[src/rtl/i2s_pkg.sv]
// Shared types and constants for the I2S audio transmitter.
// Frame geometry, stereo pair layout and underrun counter width.
package i2s_pkg;

    localparam int AUDIO_DW_DEF    = 16;
    localparam int I2S_FRAME_SLOTS = 2 * AUDIO_DW_DEF;
    localparam int UNDERRUN_CNT_W  = 16;

    typedef struct packed {
        logic [15:0] l;
        logic [15:0] r;
    } stereo_pair_t;

endpackage

[src/rtl/i2s_audio_tx_clk_gen.sv]
// I2S bit/word clock generator: divider, bck, fall strobe,
// slot counter and lrck. All serial timing derives from fall.
module i2s_clk_gen
    import i2s_pkg::*;
#(
    parameter int CLK_DIV = 8,
    parameter int SLOTS   = I2S_FRAME_SLOTS
) (
    input  logic clk_sys,
    input  logic reset_n,
    output logic bck,
    output logic lrck,
    output logic fall,
    output logic frame
);

    localparam int DIV_W  = $clog2(CLK_DIV);
    localparam int SLOT_W = $clog2(SLOTS);
    localparam logic [DIV_W-1:0]  DIV_LAST  = DIV_W'(CLK_DIV - 1);
    localparam logic [SLOT_W-1:0] SLOT_LAST = SLOT_W'(SLOTS - 1);
    localparam logic [SLOT_W-1:0] SLOT_HALF = SLOT_W'(SLOTS / 2);

    logic [DIV_W-1:0]  div_cnt;
    logic [SLOT_W-1:0] slot;
    logic [SLOT_W-1:0] slot_nxt;
    logic              wrap;

    assign wrap     = (div_cnt == DIV_LAST);
    assign fall     = wrap & bck;
    assign frame    = fall & (slot == SLOT_LAST);
    assign slot_nxt = (slot == SLOT_LAST) ? '0 : slot + SLOT_W'(1);

    // Half-period divider; bck toggles on each wrap for a 50% duty cycle.
    always_ff @(posedge clk_sys or negedge reset_n) begin
        if (!reset_n) begin
            div_cnt <= '0;
            bck     <= 1'b0;
        end else if (wrap) begin
            div_cnt <= '0;
            bck     <= ~bck;
        end else begin
            div_cnt <= div_cnt + DIV_W'(1);
        end
    end

    // Slot counter advances on bck falls; lrck follows the new slot half.
    always_ff @(posedge clk_sys or negedge reset_n) begin
        if (!reset_n) begin
            slot <= SLOT_LAST;
            lrck <= 1'b0;
        end else if (fall) begin
            slot <= slot_nxt;
            lrck <= (slot_nxt >= SLOT_HALF);
        end
    end

endmodule

[src/rtl/i2s_audio_tx.sv]
// I2S stereo transmitter with one-pair holding register and underrun repeat.
// Optional macro I2S_UNDERRUN_CNT_EN adds a saturating underrun_cnt output.
module i2s_audio_tx
    import i2s_pkg::*;
#(
    parameter int CLK_DIV  = 8,
    parameter int AUDIO_DW = 16
) (
    input  logic                clk_sys,
    input  logic                reset_n,
    input  logic [AUDIO_DW-1:0] sample_l,
    input  logic [AUDIO_DW-1:0] sample_r,
    input  logic                sample_valid,
    output logic                sample_ready,
    output logic                i2s_bck,
    output logic                i2s_lrck,
    output logic                i2s_data,
    output logic                underrun
`ifdef I2S_UNDERRUN_CNT_EN
    ,
    output logic [UNDERRUN_CNT_W-1:0] underrun_cnt
`endif
);

    localparam int PW = 2 * AUDIO_DW;

    logic [PW-1:0] hold_q;
    logic [PW-1:0] last_q;
    logic [PW-1:0] shift_q;
    logic [PW-1:0] shift_src;
    logic          delay_q;
    logic          fall;
    logic          frame;
    logic          accept;

    i2s_clk_gen #(
        .CLK_DIV (CLK_DIV),
        .SLOTS   (PW)
    ) u_clk_gen (
        .clk_sys (clk_sys),
        .reset_n (reset_n),
        .bck     (i2s_bck),
        .lrck    (i2s_lrck),
        .fall    (fall),
        .frame   (frame)
    );

    assign accept = sample_valid & sample_ready;

    // Frame load picks the held pair, or repeats the last one when empty.
    always_comb begin
        shift_src = shift_q;
        if (frame) begin
            shift_src = sample_ready ? last_q : hold_q;
        end
    end

    // Holding register and ready flag; a load frees it, an accept fills it.
    always_ff @(posedge clk_sys or negedge reset_n) begin
        if (!reset_n) begin
            hold_q       <= '0;
            last_q       <= '0;
            sample_ready <= 1'b1;
        end else begin
            if (frame && !sample_ready) begin
                last_q <= hold_q;
            end
            if (accept) begin
                hold_q       <= {sample_l, sample_r};
                sample_ready <= 1'b0;
            end else if (frame && !sample_ready) begin
                sample_ready <= 1'b1;
            end
        end
    end

    // Serial path with one-bck delay so the L MSB trails the lrck edge.
    always_ff @(posedge clk_sys or negedge reset_n) begin
        if (!reset_n) begin
            shift_q  <= '0;
            delay_q  <= 1'b0;
            i2s_data <= 1'b0;
            underrun <= 1'b0;
        end else begin
            underrun <= frame & sample_ready;
            if (fall) begin
                i2s_data <= delay_q;
                delay_q  <= shift_src[PW-1];
                shift_q  <= shift_src << 1;
            end
        end
    end

`ifdef I2S_UNDERRUN_CNT_EN
    // Saturating count of frames that started without fresh data.
    always_ff @(posedge clk_sys or negedge reset_n) begin
        if (!reset_n) begin
            underrun_cnt <= '0;
        end else if (frame && sample_ready && underrun_cnt != '1) begin
            underrun_cnt <= underrun_cnt + UNDERRUN_CNT_W'(1);
        end
    end
`endif

endmodule
[config.mk]
export PLATFORM = asap7
export DESIGN_NAME = i2s_audio_tx
export DESIGN_NICKNAME = d
export VERILOG_FILES = /design/src/rtl/i2s_pkg.sv /design/src/rtl/i2s_audio_tx_clk_gen.sv /design/src/rtl/i2s_audio_tx.sv
export SDC_FILE = /design/constraint.sdc
export NUM_CORES = 1
export LEC_CHECK = 0
export BUFFER_PORTS_ARGS = -buffer_cell BUFx2_ASAP7_75t_R
export CORE_UTILIZATION = 65
export CORNER = TC
export CTS_CLUSTER_DIAMETER = 40
export DETAILED_ROUTE_END_ITERATION = 10
export HOLD_SLACK_MARGIN = 10.0
export PLACE_DENSITY = 0.95
export REMOVE_ABC_BUFFERS = 1
export SLEW_MARGIN = 20
export SYNTH_ARGS = -nofsm -noshare
export SYNTH_HDL_FRONTEND = slang
export SYNTH_SLANG_ARGS = --single-unit
[constraint.sdc]
# times in ps, capacitances in fF
create_clock -name clk_sys -period 820 [get_ports clk_sys]
set_clock_uncertainty 20 [all_clocks]
set_input_delay 82 -clock clk_sys [delete_from_list [all_inputs] [get_ports clk_sys]]
set_output_delay 82 -clock clk_sys [all_outputs]
set_load 3 [all_outputs]
# --- Yosys cells after proc, flatten, opt, wreduce, memory -nomap -nowiden ---
# Index checks and enable logic that the tools add are counted.
classes:
  addsub: 2
  n_mul: 0
  n_div: 0
  magnitude_cmp: 1
  n_eq_ne: 2
  shifts: 0
  mux: 6
  bitwise: 5
  reduce_logical: 3
ops:
  columns: ["operator", "n"]
  rows:
  - ["$mux W32", 2]
  - ["$add A5 B1 Y5 const B", 1]
  - ["$eq A5 B5 Y1 const B", 1]
  - ["$ge A5 B5 Y1 const B", 1]
  - ["$mux W5", 1]
  - ["$and A1 B1 Y1", 4]
  - ["$add A3 B1 Y3 const B", 1]
  - ["$eq A3 B3 Y1 const B", 1]
  - ["$mux W3", 1]
  - ["$mux W1", 2]
  - ["$reduce_bool A2 Y1", 1]
  - ["$logic_and A1 B1 Y1", 1]
  - ["$logic_not A1 Y1", 1]
  - ["$not A1 Y1", 1]
word_totals:
  register_bits: 109
  latch_bits: 0
  ram_bits: 0
  romBits: 0
  in_bits: 35
  output_inout_bits: 5
  word_cells: 30
  memories: 0

# --- Depth between registers and ports, before layout ---
# Gate-level depths: netlist of run 1.
logic_depth:
  word_depth: 6
  mapped_depth: 7
  ltp_nobuf: 4

# --- By module ---
# A second synthesis of run 1 with hierarchy kept.
unflattened:
  cells_unflattened: 529
  area_unflattened_um2: 77.974
by_module_without_submodules:
  columns: ["module", "n_inst", "cells_per_inst", "area_each_um2", "seq_area_each_um2"]
  rows:
  - ["i2s_audio_tx", 1, 495, 71.632, 37.529]
  - ["i2s_clk_gen", 1, 34, 6.342, 3.791]

# --- Worst setup path before layout of run 1 ---
# OpenSTA, ideal clock, no wires.
synth_timing:
  path_type: "flip-flop to flip-flop"
  start: "reg u_clk_gen.slot[0]"
  end: "reg shift_q[10]"
  setup_time_ps: 28.3
  t_arrival_ps: 252.7
  required_ps: 771.7
  setup_slack_ps: 519.0
  stages_incl_launch_ff: 8
  path_buffers: 4
  synth_period_minus_slack_ps: 301.0
  cell_sequence: "DFFASRHQNx1 > OR5x1 > BUFx3 > OR3x1 > BUFx6f > BUFx6f > BUFx12f > OAI22x1"
synth_via:
  elab_chain_cells: 3
synth_lines:
  columns: ["element", "line_no", "rtl"]
  rows:
  - ["start: declaration", "i2s_audio_tx_clk_gen.sv:24", "logic [SLOT_W-1:0] slot;"]
  - ["start signal: assignment", "i2s_audio_tx_clk_gen.sv:52", "slot <= slot_nxt;"]
  - ["$eq A5 B5 Y1", "i2s_audio_tx_clk_gen.sv:30", "assign frame = fall & (slot == SLOT_LAST);"]
  - ["$and A1 B1 Y1", "i2s_audio_tx_clk_gen.sv:30", null]
  - ["$mux W32", "i2s_audio_tx.sv:53", "if (frame) begin"]
  - ["end signal: assignment", "i2s_audio_tx.sv:89", "shift_q <= shift_src << 1;"]
  - ["end: declaration", "i2s_audio_tx.sv:29", "logic [PW-1:0] shift_q;"]
# Every way passes these cells.
# A chain may end at the register's enable or synchronous reset.

# --- Final worst setup path of run 1 ---
layout_timing:
  start: "reg sample_ready"
  end: "reg last_q[8]"
layout_via:
  elab_chain_cells: 2
layout_lines:
  columns: ["element", "line_no", "rtl"]
  rows:
  - ["start: declaration", "i2s_audio_tx.sv:14", "output logic sample_ready,"]
  - ["start signal: assignment", "i2s_audio_tx.sv:63", "sample_ready <= 1'b1;"]
  - ["start signal: assignment", "i2s_audio_tx.sv:70", "sample_ready <= 1'b0;"]
  - ["start signal: assignment", "i2s_audio_tx.sv:72", "sample_ready <= 1'b1;"]
  - ["$logic_not A1 Y1", "i2s_audio_tx.sv:65", "if (frame && !sample_ready) begin"]
  - ["$logic_and A1 B1 Y1", "i2s_audio_tx.sv:65", null]
  - ["end signal: assignment", "i2s_audio_tx.sv:66", "last_q <= hold_q;"]
  - ["end: declaration", "i2s_audio_tx.sv:28", "logic [PW-1:0] last_q;"]
# Every way passes these cells.

==> results, run 1 <==
- Synthesis instantiated 25 different standard cells from the library.
- The clock period minus worst slack is 516 ps.
- The initial utilization of the core area, before any placement, comes to 66.4%.
- The number of storage elements in the synthesis netlist is 109.
- The non-filler instance count after layout is 685.
- The switching power summed over all nets is 0.0000709 W.
- In this run the tightest slew margin relative to its limit is 22.9%.
- Internal power comes to 0.000158 W.
- The number of cells upsized or downsized after cts is 0.
- The largest stage delay on the critical path is 167 ps.
- The number of levels the H-tree was split into is 3.
- Setup repair after global routing left no endpoint under its margin.
- The mean number of vias per cell is 7.08.
- The post-route netlist has 33.3% of its cells at a drive strength greater than 1.
- The area added between synthesis and finish is 15.6%.
- The run finished with clean final reports.
- The count of antenna diodes in the layout is 0.
- The number of max-slew violations in the final report is 0.
- The number of placed instances, taps included, is 636.
- The upper clock frequency limit is 1940 MHz.
- In this run the vertical extent of the chip is 12.7 um.
- The number of global-route vias before repair is 4575.
- The congestion estimate from routability-driven global placement came to 0.518.
- The peak ir drop on the vdd network is 0.00165 V.
- Port buffering added 39 buffers.
- The count of final hold-check violations is 0.
- The CTS tree is built.
- The setup slack on the worst flop-to-flop path is 304 ps.
- The routed wire length per instance is 1.90 um.
- The critical-path cell with the highest stage delay is DFFASRHQNx1_ASAP7_75t_R.
- The die covers 161 um^2.
- The analysis attributes to cell leakage a power of 61.1 nW.
- The completed layout was analyzed and its total power is 0.000229 W.
- The clock reaches the later pin of the worst-skew pair after 67 ps.
- The number of rows created at floorplan is 39.
- The number of buffers and inverters on the critical path is 2.
- For this run, the detailed router's first-pass iteration total came to 5.
- The share of power burned in registers is 50.7%.
- The total setup violations reported at the end of the flow is 0.
- The largest fanout on the critical path is 36.
- The detailed-route wire length is 1.30 mm.
- The post-layout instance area is 85.9 um^2.
- The placeable core region is 112 um^2.
- The clock drives 109 sinks.
- The sequential cells in the finished layout cover a total of 41.3 um^2.
- The tool flagged a number of max-cap violations equal to 0.
- The cell sitting at the root of the clock tree is a BUFx4_ASAP7_75t_R.
- For this run the aggregate overflow at the end of global routing stands at 0.
- The critical path goes through INVx2, OR3x1, BUFx6f, AND2x2, AOI21x1.
- After routing, the total negative slack on setup checks comes to 0 ps.
- Net switching is 31.0% of the power.
- In the global route stage, overall resource usage came out at 10.2%.
- The clock network burns 38.9% of the power.
- The class of the worst hold path is primary input to flip-flop.
- The count of hold buffers inserted by post-cts repair is 18.
- Buffers added to address setup during post-CTS repair amount to 0.
- During I/O placement, the number of pins put on the boundary was 40.
- The fraction of the yosys area taken by sequential cells is 55.6%.
- At the pin with the least slew margin, the transition time is 247 ps.
- The gate count after technology mapping is 439.
- The cell area after placement is 81.6 um^2.
- The number of clock buffers inserted by TritonCTS is 9.
- The first global-routing pass estimated 2.18 mm of wire.
- STA puts the critical path data arrival time at 544 ps.
- Entering global routing, the biggest net connects 73 pins.
- The via total after detailed routing is 4851.
- The family of cells with the greatest summed delay on the critical path is flip-flops.
- The launch instance of the worst register-to-register path is sample_ready.
- For this run, the number of Yosys warnings is 1.
- The buffer depth of the longest clock path is 2.
- The share of the clock period used by the worst path is 63.0%.
- The count of fill cells added during filler insertion is 505.
- The worst hold path begins at sample_valid.
- The synthesized area divided by synthesized cell count is 0.169 um^2.
- The final layout net count is 637.
- The post-DP HPWL is 828 um.
- The multi-input logic area is 29.5 um^2.
- The worst setup path is of the flip-flop to flip-flop kind.
- The starting DRC count in detailed routing is 150.
- The mapped cell area is 74.4 um^2.
- The remaining routing DRC violations is 0.
- The die width is 12.7 um.
- STA classifies the critical path endpoint as a flip-flop.
- Once detail routing completed, the nets flagged for antenna violations numbered 0.
- STA puts the critical path data required time at 847 ps.
- The clock transition at the registers of the reported paths is 29 ps.
- The startpoint kind of the worst setup timing path is a flip-flop.
- The tightest hold path in the finished design has a slack of 17.4 ps.
- In this run the power density over the cells is 2660 nW/um^2.
- The startpoint of the worst setup timing path is sample_ready.
- The proportion of power drawn by combinational gates is 10.5%.
==> tightest hold or removal path: cells and delay by family <==
family / cells / cell delay (ps)
buf+inv: 2 / 31
compound gates: 1 / 9
==> power groups by stage <==
stage / logic (W) / clock network [W] / registers (W)
2_1_floorplan: 0.0000142 / 0 / 0.000118
3_3_place_gp: 0.0000204 / 0 / 0.000119
3_5_place_dp: 0.0000210 / 0 / 0.000119
4_1_cts: 0.0000224 / 0.0000892 / 0.000116
5_1_grt: 0.0000255 / 0.0000937 / 0.000116
6_report: 0.0000240 / 0.0000889 / 0.000116
==> cell type report <==
| type | count | share of cell area [%] |
|---|---|---|
| Timing Repair Buffer | 78 | 6.80 |
| Clock inverter | 2 | 0.187 |
| Sequential cell | 109 | 48.1 |
| Clock buffer | 14 | 2.00 |
| Tap cell | 78 | 2.65 |
| Tie cell | 109 | 5.55 |
| Inverter | 8 | 0.424 |
| Multi-Input combinational cell | 287 | 34.3 |
==> sequential cells by signal (all words and copies together) (netlist names) <==
signal	flops
delay_q	1
hold_q	32
i2s_data	1
last_q	32
sample_ready	1
shift_q	31
u_clk_gen.bck	1
u_clk_gen.div_cnt	3
u_clk_gen.lrck	1
u_clk_gen.slot	5
underrun	1
==> per-layer routing <==
layer / wire, um / global-route usage [%] / vias to the layer above / part of all wire [%]
M7: 0 / 0 / - / 0
M6: 2 / 0 / 0 / 0.15
M5: 40 / 3.45 / 2 / 3.1
M4: 137 / 2.55 / 36 / 11
M3: 689 / 20.8 / 409 / 53
M2: 433 / 23.2 / 2672 / 33
M1: - / - / 1732 / -
==> final timing paths <==
path                                     endpoint  depth (start not counted)
max in group asynchronous       u_clk_gen.slot[1]                          2
worst max-delay path                    last_q[8]                          5
worst max register to register          last_q[8]                          5
worst min register to register         shift_q[1]                          1
worst min-delay path                 sample_ready                          3
min in group asynchronous             shift_q[27]                          1
==> synth_stat cells <==
| library cell | instances | area (um^2) |
|---|---|---|
| OR5x1_ASAP7_75t_R | 1 | 0.117 |
| OA211x2_ASAP7_75t_R | 31 | 3.62 |
| TIEHIx1_ASAP7_75t_R | 1 | 0.0437 |
| XOR2x2_ASAP7_75t_R | 4 | 0.642 |
| NOR2x1_ASAP7_75t_R | 35 | 3.06 |
| AO21x1_ASAP7_75t_R | 36 | 3.15 |
| AND3x1_ASAP7_75t_R | 1 | 0.0875 |
| INVx1_ASAP7_75t_R | 7 | 0.306 |
| AOI21x1_ASAP7_75t_R | 34 | 3.97 |
| AND2x4_ASAP7_75t_R | 3 | 0.437 |
| XNOR2x2_ASAP7_75t_R | 1 | 0.160 |
| OAI21x1_ASAP7_75t_R | 4 | 0.467 |
| BUFx12f_ASAP7_75t_R | 1 | 0.262 |
| NAND2x1_ASAP7_75t_R | 4 | 0.350 |
| DFFASRHQNx1_ASAP7_75t_R | 109 | 41.3 |
| INVx2_ASAP7_75t_R | 1 | 0.0583 |
| OR4x1_ASAP7_75t_R | 2 | 0.204 |
| AND2x2_ASAP7_75t_R | 65 | 5.69 |
| OR2x2_ASAP7_75t_R | 2 | 0.175 |
| BUFx3_ASAP7_75t_R | 8 | 0.700 |
| BUFx2_ASAP7_75t_R | 20 | 1.46 |
| OAI22x1_ASAP7_75t_R | 30 | 4.37 |
| OA21x2_ASAP7_75t_R | 1 | 0.102 |
| OR3x1_ASAP7_75t_R | 33 | 2.89 |
| BUFx6f_ASAP7_75t_R | 5 | 0.729 |
==> cell usage in the layout (no fill, tap or decap), drive strengths merged <==
master     count
DFFASRHQN    109
TIEHI        109
BUF           92
AND2          68
AO21          36
NOR2          35
AOI21         34
OR3           33
OA211         31
OAI22         30
INV           10
XOR2           4
OAI21          4
NAND2          4
OR4            2
OR2            2
OR5            1
AND3           1
OA21           1
XNOR2          1
==> cells by family after synthesis <==
group	after synthesis	synth area share, %
flip-flops	109	55.6
AND/OR/NAND/NOR	146	17.5
XOR/XNOR	5	1.08
AO/OA/AOI/OAI	136	21.1
other	1	0.0588
buffers and inverters	42	4.73
==> per-stage QoR <==
stage / util, % / worst slack (ps)
after floorplan: - / 279
after global placement: 72.9 / 324
after detailed placement: 72.9 / 319
after CTS: 75.7 / 316
after global routing: 76.7 / 300
final: 76.7 / 304
No activity file was read; power rests on OpenSTA's default activity.
==> inputs of run 2 (changes only) <==
--- a/config.mk
+++ b/config.mk
@@ -6,12 +6,12 @@
 export NUM_CORES = 1
 export LEC_CHECK = 0
 export BUFFER_PORTS_ARGS = -buffer_cell BUFx2_ASAP7_75t_R
-export CORE_UTILIZATION = 65
+export CORE_UTILIZATION = 55
 export CORNER = TC
 export CTS_CLUSTER_DIAMETER = 40
 export DETAILED_ROUTE_END_ITERATION = 10
 export HOLD_SLACK_MARGIN = 10.0
-export PLACE_DENSITY = 0.95
+export PLACE_DENSITY = 0.88
 export REMOVE_ABC_BUFFERS = 1
 export SLEW_MARGIN = 20
 export SYNTH_ARGS = -nofsm -noshare
==> constraint.sdc (replaced) <==
# times in ps, capacitances in fF
create_clock -name clk_sys -period 430 [get_ports clk_sys]
set_clock_uncertainty 20 [all_clocks]
set_input_delay 43 -clock clk_sys [delete_from_list [all_inputs] [get_ports clk_sys]]
set_output_delay 43 -clock clk_sys [all_outputs]
set_load 3 [all_outputs]
==> results, run 2 (synthesized netlist as in run 1, its figures left out) <==
- The number of max-slew violations in the final report is 0.
- The launch instance of the worst register-to-register path is u_clk_gen.slot[0].
- Wire segments on M3 add up to 722 um in the final route.
- The startpoint of the worst setup timing path is u_clk_gen.slot[0].
- The peak ir drop on the vdd network is 0.00239 V.
- The switching power share of the total is 31.3%.
- The worst setup path is of the flip-flop to flip-flop kind.
- Cells with a size suffix above 1 make up 40.5% of the layout.
- The final weighted congestion of routability-driven global placement is 0.526.
- The number of levels the H-tree was split into is 3.
- The routed wire length per instance is 1.80 um.
- The worst setup path is launched from a flip-flop.
- The remaining routing DRC violations is 0.
- The clock reaches the later pin of the worst-skew pair after 67 ps.
- In the layout the commonest cells are BUFx2_ASAP7_75t_R (146), DFFASRHQNx1_ASAP7_75t_R (109), TIEHIx1_ASAP7_75t_R (109).
- The static leakage power is 66.6 nW.
- The count of nets left with antenna violations after detail routing is 0.
- After detailed routing, the M4 layer carries 163 um of wire.
- The effective utilization at floorplan is 56.7%.
- The upper clock frequency limit is 2700 MHz.
- Summed over all layers, the global routing overflow is 0.
- The worst setup slack before clock tree synthesis is 73.0 ps.
- For the pin with the worst max-slew slack, the measured transition is 191 ps.
- The detailed router put a total of 449 um of wire on M2.
- The worst path arrival time is 409 ps.
- The number of clock sinks is 109.
- After clock tree synthesis, the clock-pin slew on the worst setup and hold paths is 28 ps.
- The tool flagged a number of max-cap violations equal to 0.
- Setup repair after global routing left no endpoint under its margin.
- Summed over all layers, the routed wires come to 1.37 mm.
- The worst pin sits at a relative slew slack of 40.2%.
- The part of the total power dissipated in the clock network is 34.1%.
- In the final timing run, aggregate negative setup slack is 0 ps.
- The post-DP HPWL is 805 um.
- The detailed router finished its first iteration with 169 violations.
- The via total after detailed routing is 5120.
- The number of antenna diodes in the final layout is 0.
- The worst path uses 86.0% of the clock period.
- Final hold analysis gives a worst-case slack of 14.0 ps.
- In the routed layout, each cell is associated on average with a via count of 6.69.
- TritonCTS built the clock tree.
- Combinational logic burns 15.0% of the power.
- In the final layout, the registers with the most flip-flops are hold_q: 32 flops, last_q: 32 flops, shift_q: 31 flops.
- The critical path capture point type is a flip-flop.
- The buffer cell driving the clock tree root is BUFx4_ASAP7_75t_R.
- Entering global routing, the biggest net connects 63 pins.
- The tightest min-delay check is of the primary input to asynchronous set/reset pin type.
- The final layout net count is 712.
- The count of final hold-check violations is 0.
- The die covers 186 um^2.
- The required time at the worst-slack endpoint is 469 ps.
- The number of global-route vias before repair is 4785.
- The first global-routing pass estimated 2.31 mm of wire.
- The most common cell after layout, fill and taps aside is BUFx2_ASAP7_75t_R.
- The clock period minus worst slack is 370 ps.
- Buffers placed on the I/O ports in this run total 39.
- Summed over all nets, the switching power comes to 0.000136 W.
- The power per cell area is 4740 nW/um^2.
- The largest fanout on the critical path is 36.
- Post-CTS timing repair inserted 0 buffers for setup.
- In this run the vertical extent of the chip is 13.6 um.
- The first detailed-routing pass ran for 4 iterations.
- The number of rows created at floorplan is 42.
- The total global-route track usage is 9.74%.
- 40 I/O pins were placed.
- The area added between synthesis and finish is 22.9%.
- From left edge to right edge, the die measures 13.6 um.
- In this run, CTS created clock tree buffers numbering 9.
- The run finished with clean final reports.
- Internal power comes to 0.000298 W.
- The total setup violations reported at the end of the flow is 0.
- The share of total power dissipated in sequential elements is 50.9%.
- The worst path setup slack after routing is 60.2 ps.
- The placeable core region is 131 um^2.
- The buffer depth of the longest clock path is 2.
-- run 2: cell count changes in the layout (fill, tap and decap cells not counted), sizes merged --
cell,change
BUF,+75
INV,-1
-- run 2: power groups by stage --
stage                     Clock [W]  Combinational (W)  Sequential, W
after floorplan                   0          0.0000271       0.000224
after detailed placement          0          0.0000402       0.000227
final                      0.000148          0.0000650       0.000221
after CTS                  0.000149          0.0000633       0.000221
after global placement            0          0.0000394       0.000227
after global routing       0.000158          0.0000685       0.000222
-- run 2: final cells by class --
class / count / area [um^2]
Inverter: 8 / 0.365
Timing Repair Buffer: 153 / 11.5
Multi-Input combinational cell: 287 / 29.5
Clock buffer: 14 / 1.41
Sequential cell: 109 / 41.3
Tap cell: 84 / 2.45
Tie cell: 109 / 4.77
Clock inverter: 1 / 0.0729
Fill cell: 601 / 39.6
-- run 2: stage by stage --
stage          area (um^2)  total power [W]  utilization [%]  instances
3_5_place_dp          82.3         0.000267             62.8        646
2_1_floorplan         75.9         0.000251                -        513
6_report              91.4         0.000434             69.8        765
3_3_place_gp          82.3         0.000266             62.8        646
4_1_cts               91.4         0.000433             69.8        765
5_1_grt               91.4         0.000448             69.8        765
-- run 2: final timing paths --
kind,to,slack (ps),cells after the start
setup / recovery,last_q[14],60,6
hold / removal,shift_q[27],14,5
setup reg to reg,last_q[14],60,6
hold reg to reg,shift_q[27],34,1
max in group asynchronous,hold_q[6],291,5
min in group clk_sys,sample_ready,14,5
-- run 2: repair_timing --
item | in CTS | in global routing
endpoints found under the setup margin | 0 | 0
hold buffers | 104 | 0
endpoints found under the hold margin | 80 | 0
resized for setup | 0 | 0
-- run 2: layer usage --
layer	vias up	share of wire (%)	global-route usage, %
M7	-	0	0
M5	0	2.7	3.18
M2	2797	33	22.2
M4	33	12	2.38
M6	0	0	0
M1	1881	-	-
M3	409	53	20.1
-- run 2: critical path: stages, from the launching register on --
cell and delay, ps:
DFFASRHQNx1_ASAP7_75t_R 82, OR5x1_ASAP7_75t_R 54, BUFx3_ASAP7_75t_R 49, OR2x2_ASAP7_75t_R 45, NOR2x1_ASAP7_75t_R 12, BUFx3_ASAP7_75t_R 65
AOI21x1_ASAP7_75t_R 20
==> inputs of run 3 (changes only) <==
--- a/config.mk
+++ b/config.mk
@@ -6,12 +6,12 @@
 export NUM_CORES = 1
 export LEC_CHECK = 0
 export BUFFER_PORTS_ARGS = -buffer_cell BUFx2_ASAP7_75t_R
-export CORE_UTILIZATION = 55
+export CORE_UTILIZATION = 35
 export CORNER = TC
 export CTS_CLUSTER_DIAMETER = 40
 export DETAILED_ROUTE_END_ITERATION = 10
 export HOLD_SLACK_MARGIN = 10.0
-export PLACE_DENSITY = 0.88
+export PLACE_DENSITY = 0.65
 export REMOVE_ABC_BUFFERS = 1
 export SLEW_MARGIN = 20
 export SYNTH_ARGS = -nofsm -noshare
==> results, run 3 (synthesized netlist as in run 1, its figures left out) <==
- The final design utilization is 44.3%.
- For this block, the routed nets add up to 1.38 mm of wire.
- The library cells used most frequently in the layout, excluding fill and tap cells, are BUFx2_ASAP7_75t_R (143), DFFASRHQNx1_ASAP7_75t_R (109), TIEHIx1_ASAP7_75t_R (109).
- Global routing used 14.7% of the available M2 tracks.
- Before antenna repair, the detailed router went through 3 iterations.
- The maximum number of pins on one net before global-route repair is 51.
- The largest stage delay on the critical path is 81 ps.
- In this run, CTS created clock tree buffers numbering 9.
- The upper clock frequency limit is 2890 MHz.
- The end point of the worst hold path is hold_q[29].
- In the final layout, the registers with the most flip-flops are hold_q: 32 flops, last_q: 32 flops, shift_q: 31 flops.
- The family of cells with the greatest summed delay on the critical path is simple AND/OR/NAND/NOR gates.
- The static leakage power is 67.0 nW.
- The required time at the worst-slack endpoint is 469 ps.
- The share of power burned in registers is 52.1%.
- The critical path contains buffers and inverters numbering 2 combined.
- The count of final hold-check violations came to 0.
- In this run the vertical extent of the chip is 16.6 um.
- At the pin with the least slew margin, the transition time is 228 ps.
- The worst hold path begins at sample_l[13].
- The die width is 16.6 um.
- The worst path setup slack after routing is 84.4 ps.
- The routed wire length per instance is 1.75 um.
- The initialized floorplan defines 53 standard-cell rows.
- The die area is 275 um^2.
- The post-DP HPWL is 828 um.
- The total internal power is 0.000288 W.
- Once the clock tree was built, the setup fixing pass inserted 0 buffers.
- The clock tree synthesis step divided the H-tree into 3 levels.
- In this run the critical register-to-register path is captured at last_q[13].
- At the end of routability-driven placement, the weighted congestion stood at 0.541.
- The total of max-cap violations is 0.
- The slowest stage of the critical path is the DFFASRHQNx1_ASAP7_75t_R cell.
- M2 is the most crowded layer.
- The total global-route track usage is 6.35%.
- Of the total power, the share spent switching nets is 32.1%.
- The footprint of the flip-flops and latches is 41.3 um^2.
- 40 I/O pins were placed.
- For this design the total switching power over the nets is 0.000136 W.
- Summing all multi-input logic gate instances after layout gives 29.5 um^2.
- The worst setup slack before clock tree synthesis is 91.4 ps.
- The most common cell after layout, fill and taps aside is BUFx2_ASAP7_75t_R.
- The layout cell share with drive strength beyond 1 is 40.6%.
- Counting the fill cells in the layout gives 1041.
- Dividing total power by cell area gives a power density of 4610 nW/um^2.
- The placeable core region is 208 um^2.
- After clock tree synthesis, the repair step resized 0 gates.
- In the routed layout, each cell is associated on average with a via count of 6.32.
- The finished layout holds 788 standard cells, fillers aside.
- The launch instance of the worst register-to-register path is u_clk_gen.div_cnt[0].
- The critical path goes through OR4x1, BUFx3, OR2x2, NOR2x1, BUFx3, AOI21x1.
- TritonCTS built the clock tree.
- Setup violations remaining at the end of the flow were counted as 0.
- Once detail routing completed, the nets flagged for antenna violations numbered 0.
- Setup repair after global routing left no endpoint under its margin.
- The first global-routing pass estimated 2.30 mm of wire.
- The longest clock path from root to sink contains 2 buffers.
- The via total after detailed routing is 4982.
- The worst setup path is of the flip-flop to flip-flop kind.
- The count of antenna diodes in the layout is 0.
- The worst setup path is launched from a flip-flop.
- Across the VDD grid, the largest voltage drop is 0.00136 V.
- The clock period minus worst slack is 346 ps.
- The share of the clock period used by the worst path is 80.4%.
- The number of global-route vias before repair is 4898.
- The worst path arrival time is 384 ps.
- The number of max-slew violations in the final report is 0.
- The remaining routing DRC violations is 0.
- The clock network accounts for 32.8% of the total power.
- Counting cells, the worst reg-to-reg path comes to 6.
- The total power is 0.000424 W.
- The area growth from synthesis to layout is 23.9%.
- In this run the worst path has a maximum fanout of 38.
- The run finished with clean final reports.
- The number of hold buffers added after CTS was 104.
- The worst max-slew margin expressed relative to the limit is 28.6%.
- The worst hold path was traced through 5 stages.
- The clock transition at the registers of the reported paths is 30 ps.
- The number of port buffers is 39.
- The cell that appears most often on the critical path is BUFx3_ASAP7_75t_R.
- The count of placed standard cells including taps is 671.
- In this run the register-to-register setup slack is 84 ps.
- The global-route congestion overflow total is 0.
- Once the floorplan was initialized, standard cells occupied 35.8% of the core.
- The buffer cell driving the clock tree root is BUFx4_ASAP7_75t_R.
- The starting DRC count in detailed routing is 110.
- At the later pin of the worst-skew pair, clock insertion delay measures 67 ps.
- Counting every sink on the clock net gives 109.
- The critical path capture point type is a flip-flop.
- Global routing used 1.46% of the available M4 tracks.
- The global-route track usage on M3 is 12.8%.
- The proportion of power drawn by combinational gates is 15.1%.
- In the final design database the tool counted 716 nets.
- The class of the worst hold path is primary input to flip-flop.
run 3: changes by cell type in the layout (fill, tap and decap cells not counted):
| cell | delta |
|---|---|
| BUFx6f_ASAP7_75t_R | -1 |
| INVx4_ASAP7_75t_R | +1 |
| BUFx8_ASAP7_75t_R | +1 |
| BUFx3_ASAP7_75t_R | +4 |
| BUFx2_ASAP7_75t_R | -3 |
| BUFx10_ASAP7_75t_R | -1 |
run 3: power groups by stage:
stage / sequential (W) / clock, W / combinational [W]
finish: 0.000221 / 0.000139 / 0.0000640
detailed placement: 0.000227 / 0 / 0.0000401
floorplan: 0.000224 / 0 / 0.0000271
global placement: 0.000227 / 0 / 0.0000398
global route: 0.000222 / 0.000150 / 0.0000681
CTS: 0.000221 / 0.000142 / 0.0000633
run 3: cell type report:
class | instances | share of cell area [%]
clock buffers | 10 | 1.19
clock inverters | 2 | 0.174
inverters | 8 | 0.396
multi-input cells | 287 | 32.0
flip-flops and latches | 109 | 44.9
well taps | 106 | 3.36
tie cells | 109 | 5.18
repair buffers | 157 | 12.8
run 3: worst max-delay path by stage:
stage,from,end,slack (ps),cells past startpoint
2_1_floorplan,u_clk_gen.div_cnt[0],last_q[0],-111,4
3_5_place_dp,u_clk_gen.div_cnt[0],last_q[13],91,6
5_1_grt,u_clk_gen.div_cnt[0],last_q[13],75,6
6_report,u_clk_gen.div_cnt[0],last_q[13],84,6
3_3_place_gp,u_clk_gen.div_cnt[0],last_q[14],97,6
4_1_cts,u_clk_gen.div_cnt[0],last_q[13],88,6
run 3: per-stage QoR:
step	TNS, ps	instance area [um^2]	hold slack [ps]
after global routing	0	92.1	17.7
after global placement	0	83.2	36.7
final	0	92.1	21.3
after detailed placement	0	83.2	36.0
after CTS	0	92.0	11.6
after floorplan	-5579	75.9	-3.67
run 3: worst reg2reg max path, stage delays in order, from the launching register on:
cell                     delay [ps]
DFFASRHQNx1_ASAP7_75t_R          81
OR4x1_ASAP7_75t_R                48
BUFx3_ASAP7_75t_R                50
OR2x2_ASAP7_75t_R                45
NOR2x1_ASAP7_75t_R               14
BUFx3_ASAP7_75t_R                50
AOI21x1_ASAP7_75t_R              30
run 3: metal layers:
layer,up-vias,routed length [um],share of wire [%]
M7,-,0,0
M5,0,40,2.9
M2,2820,535,39
M4,37,104,7.6
M3,239,697,51
M1,1886,-,-
M6,0,0,0
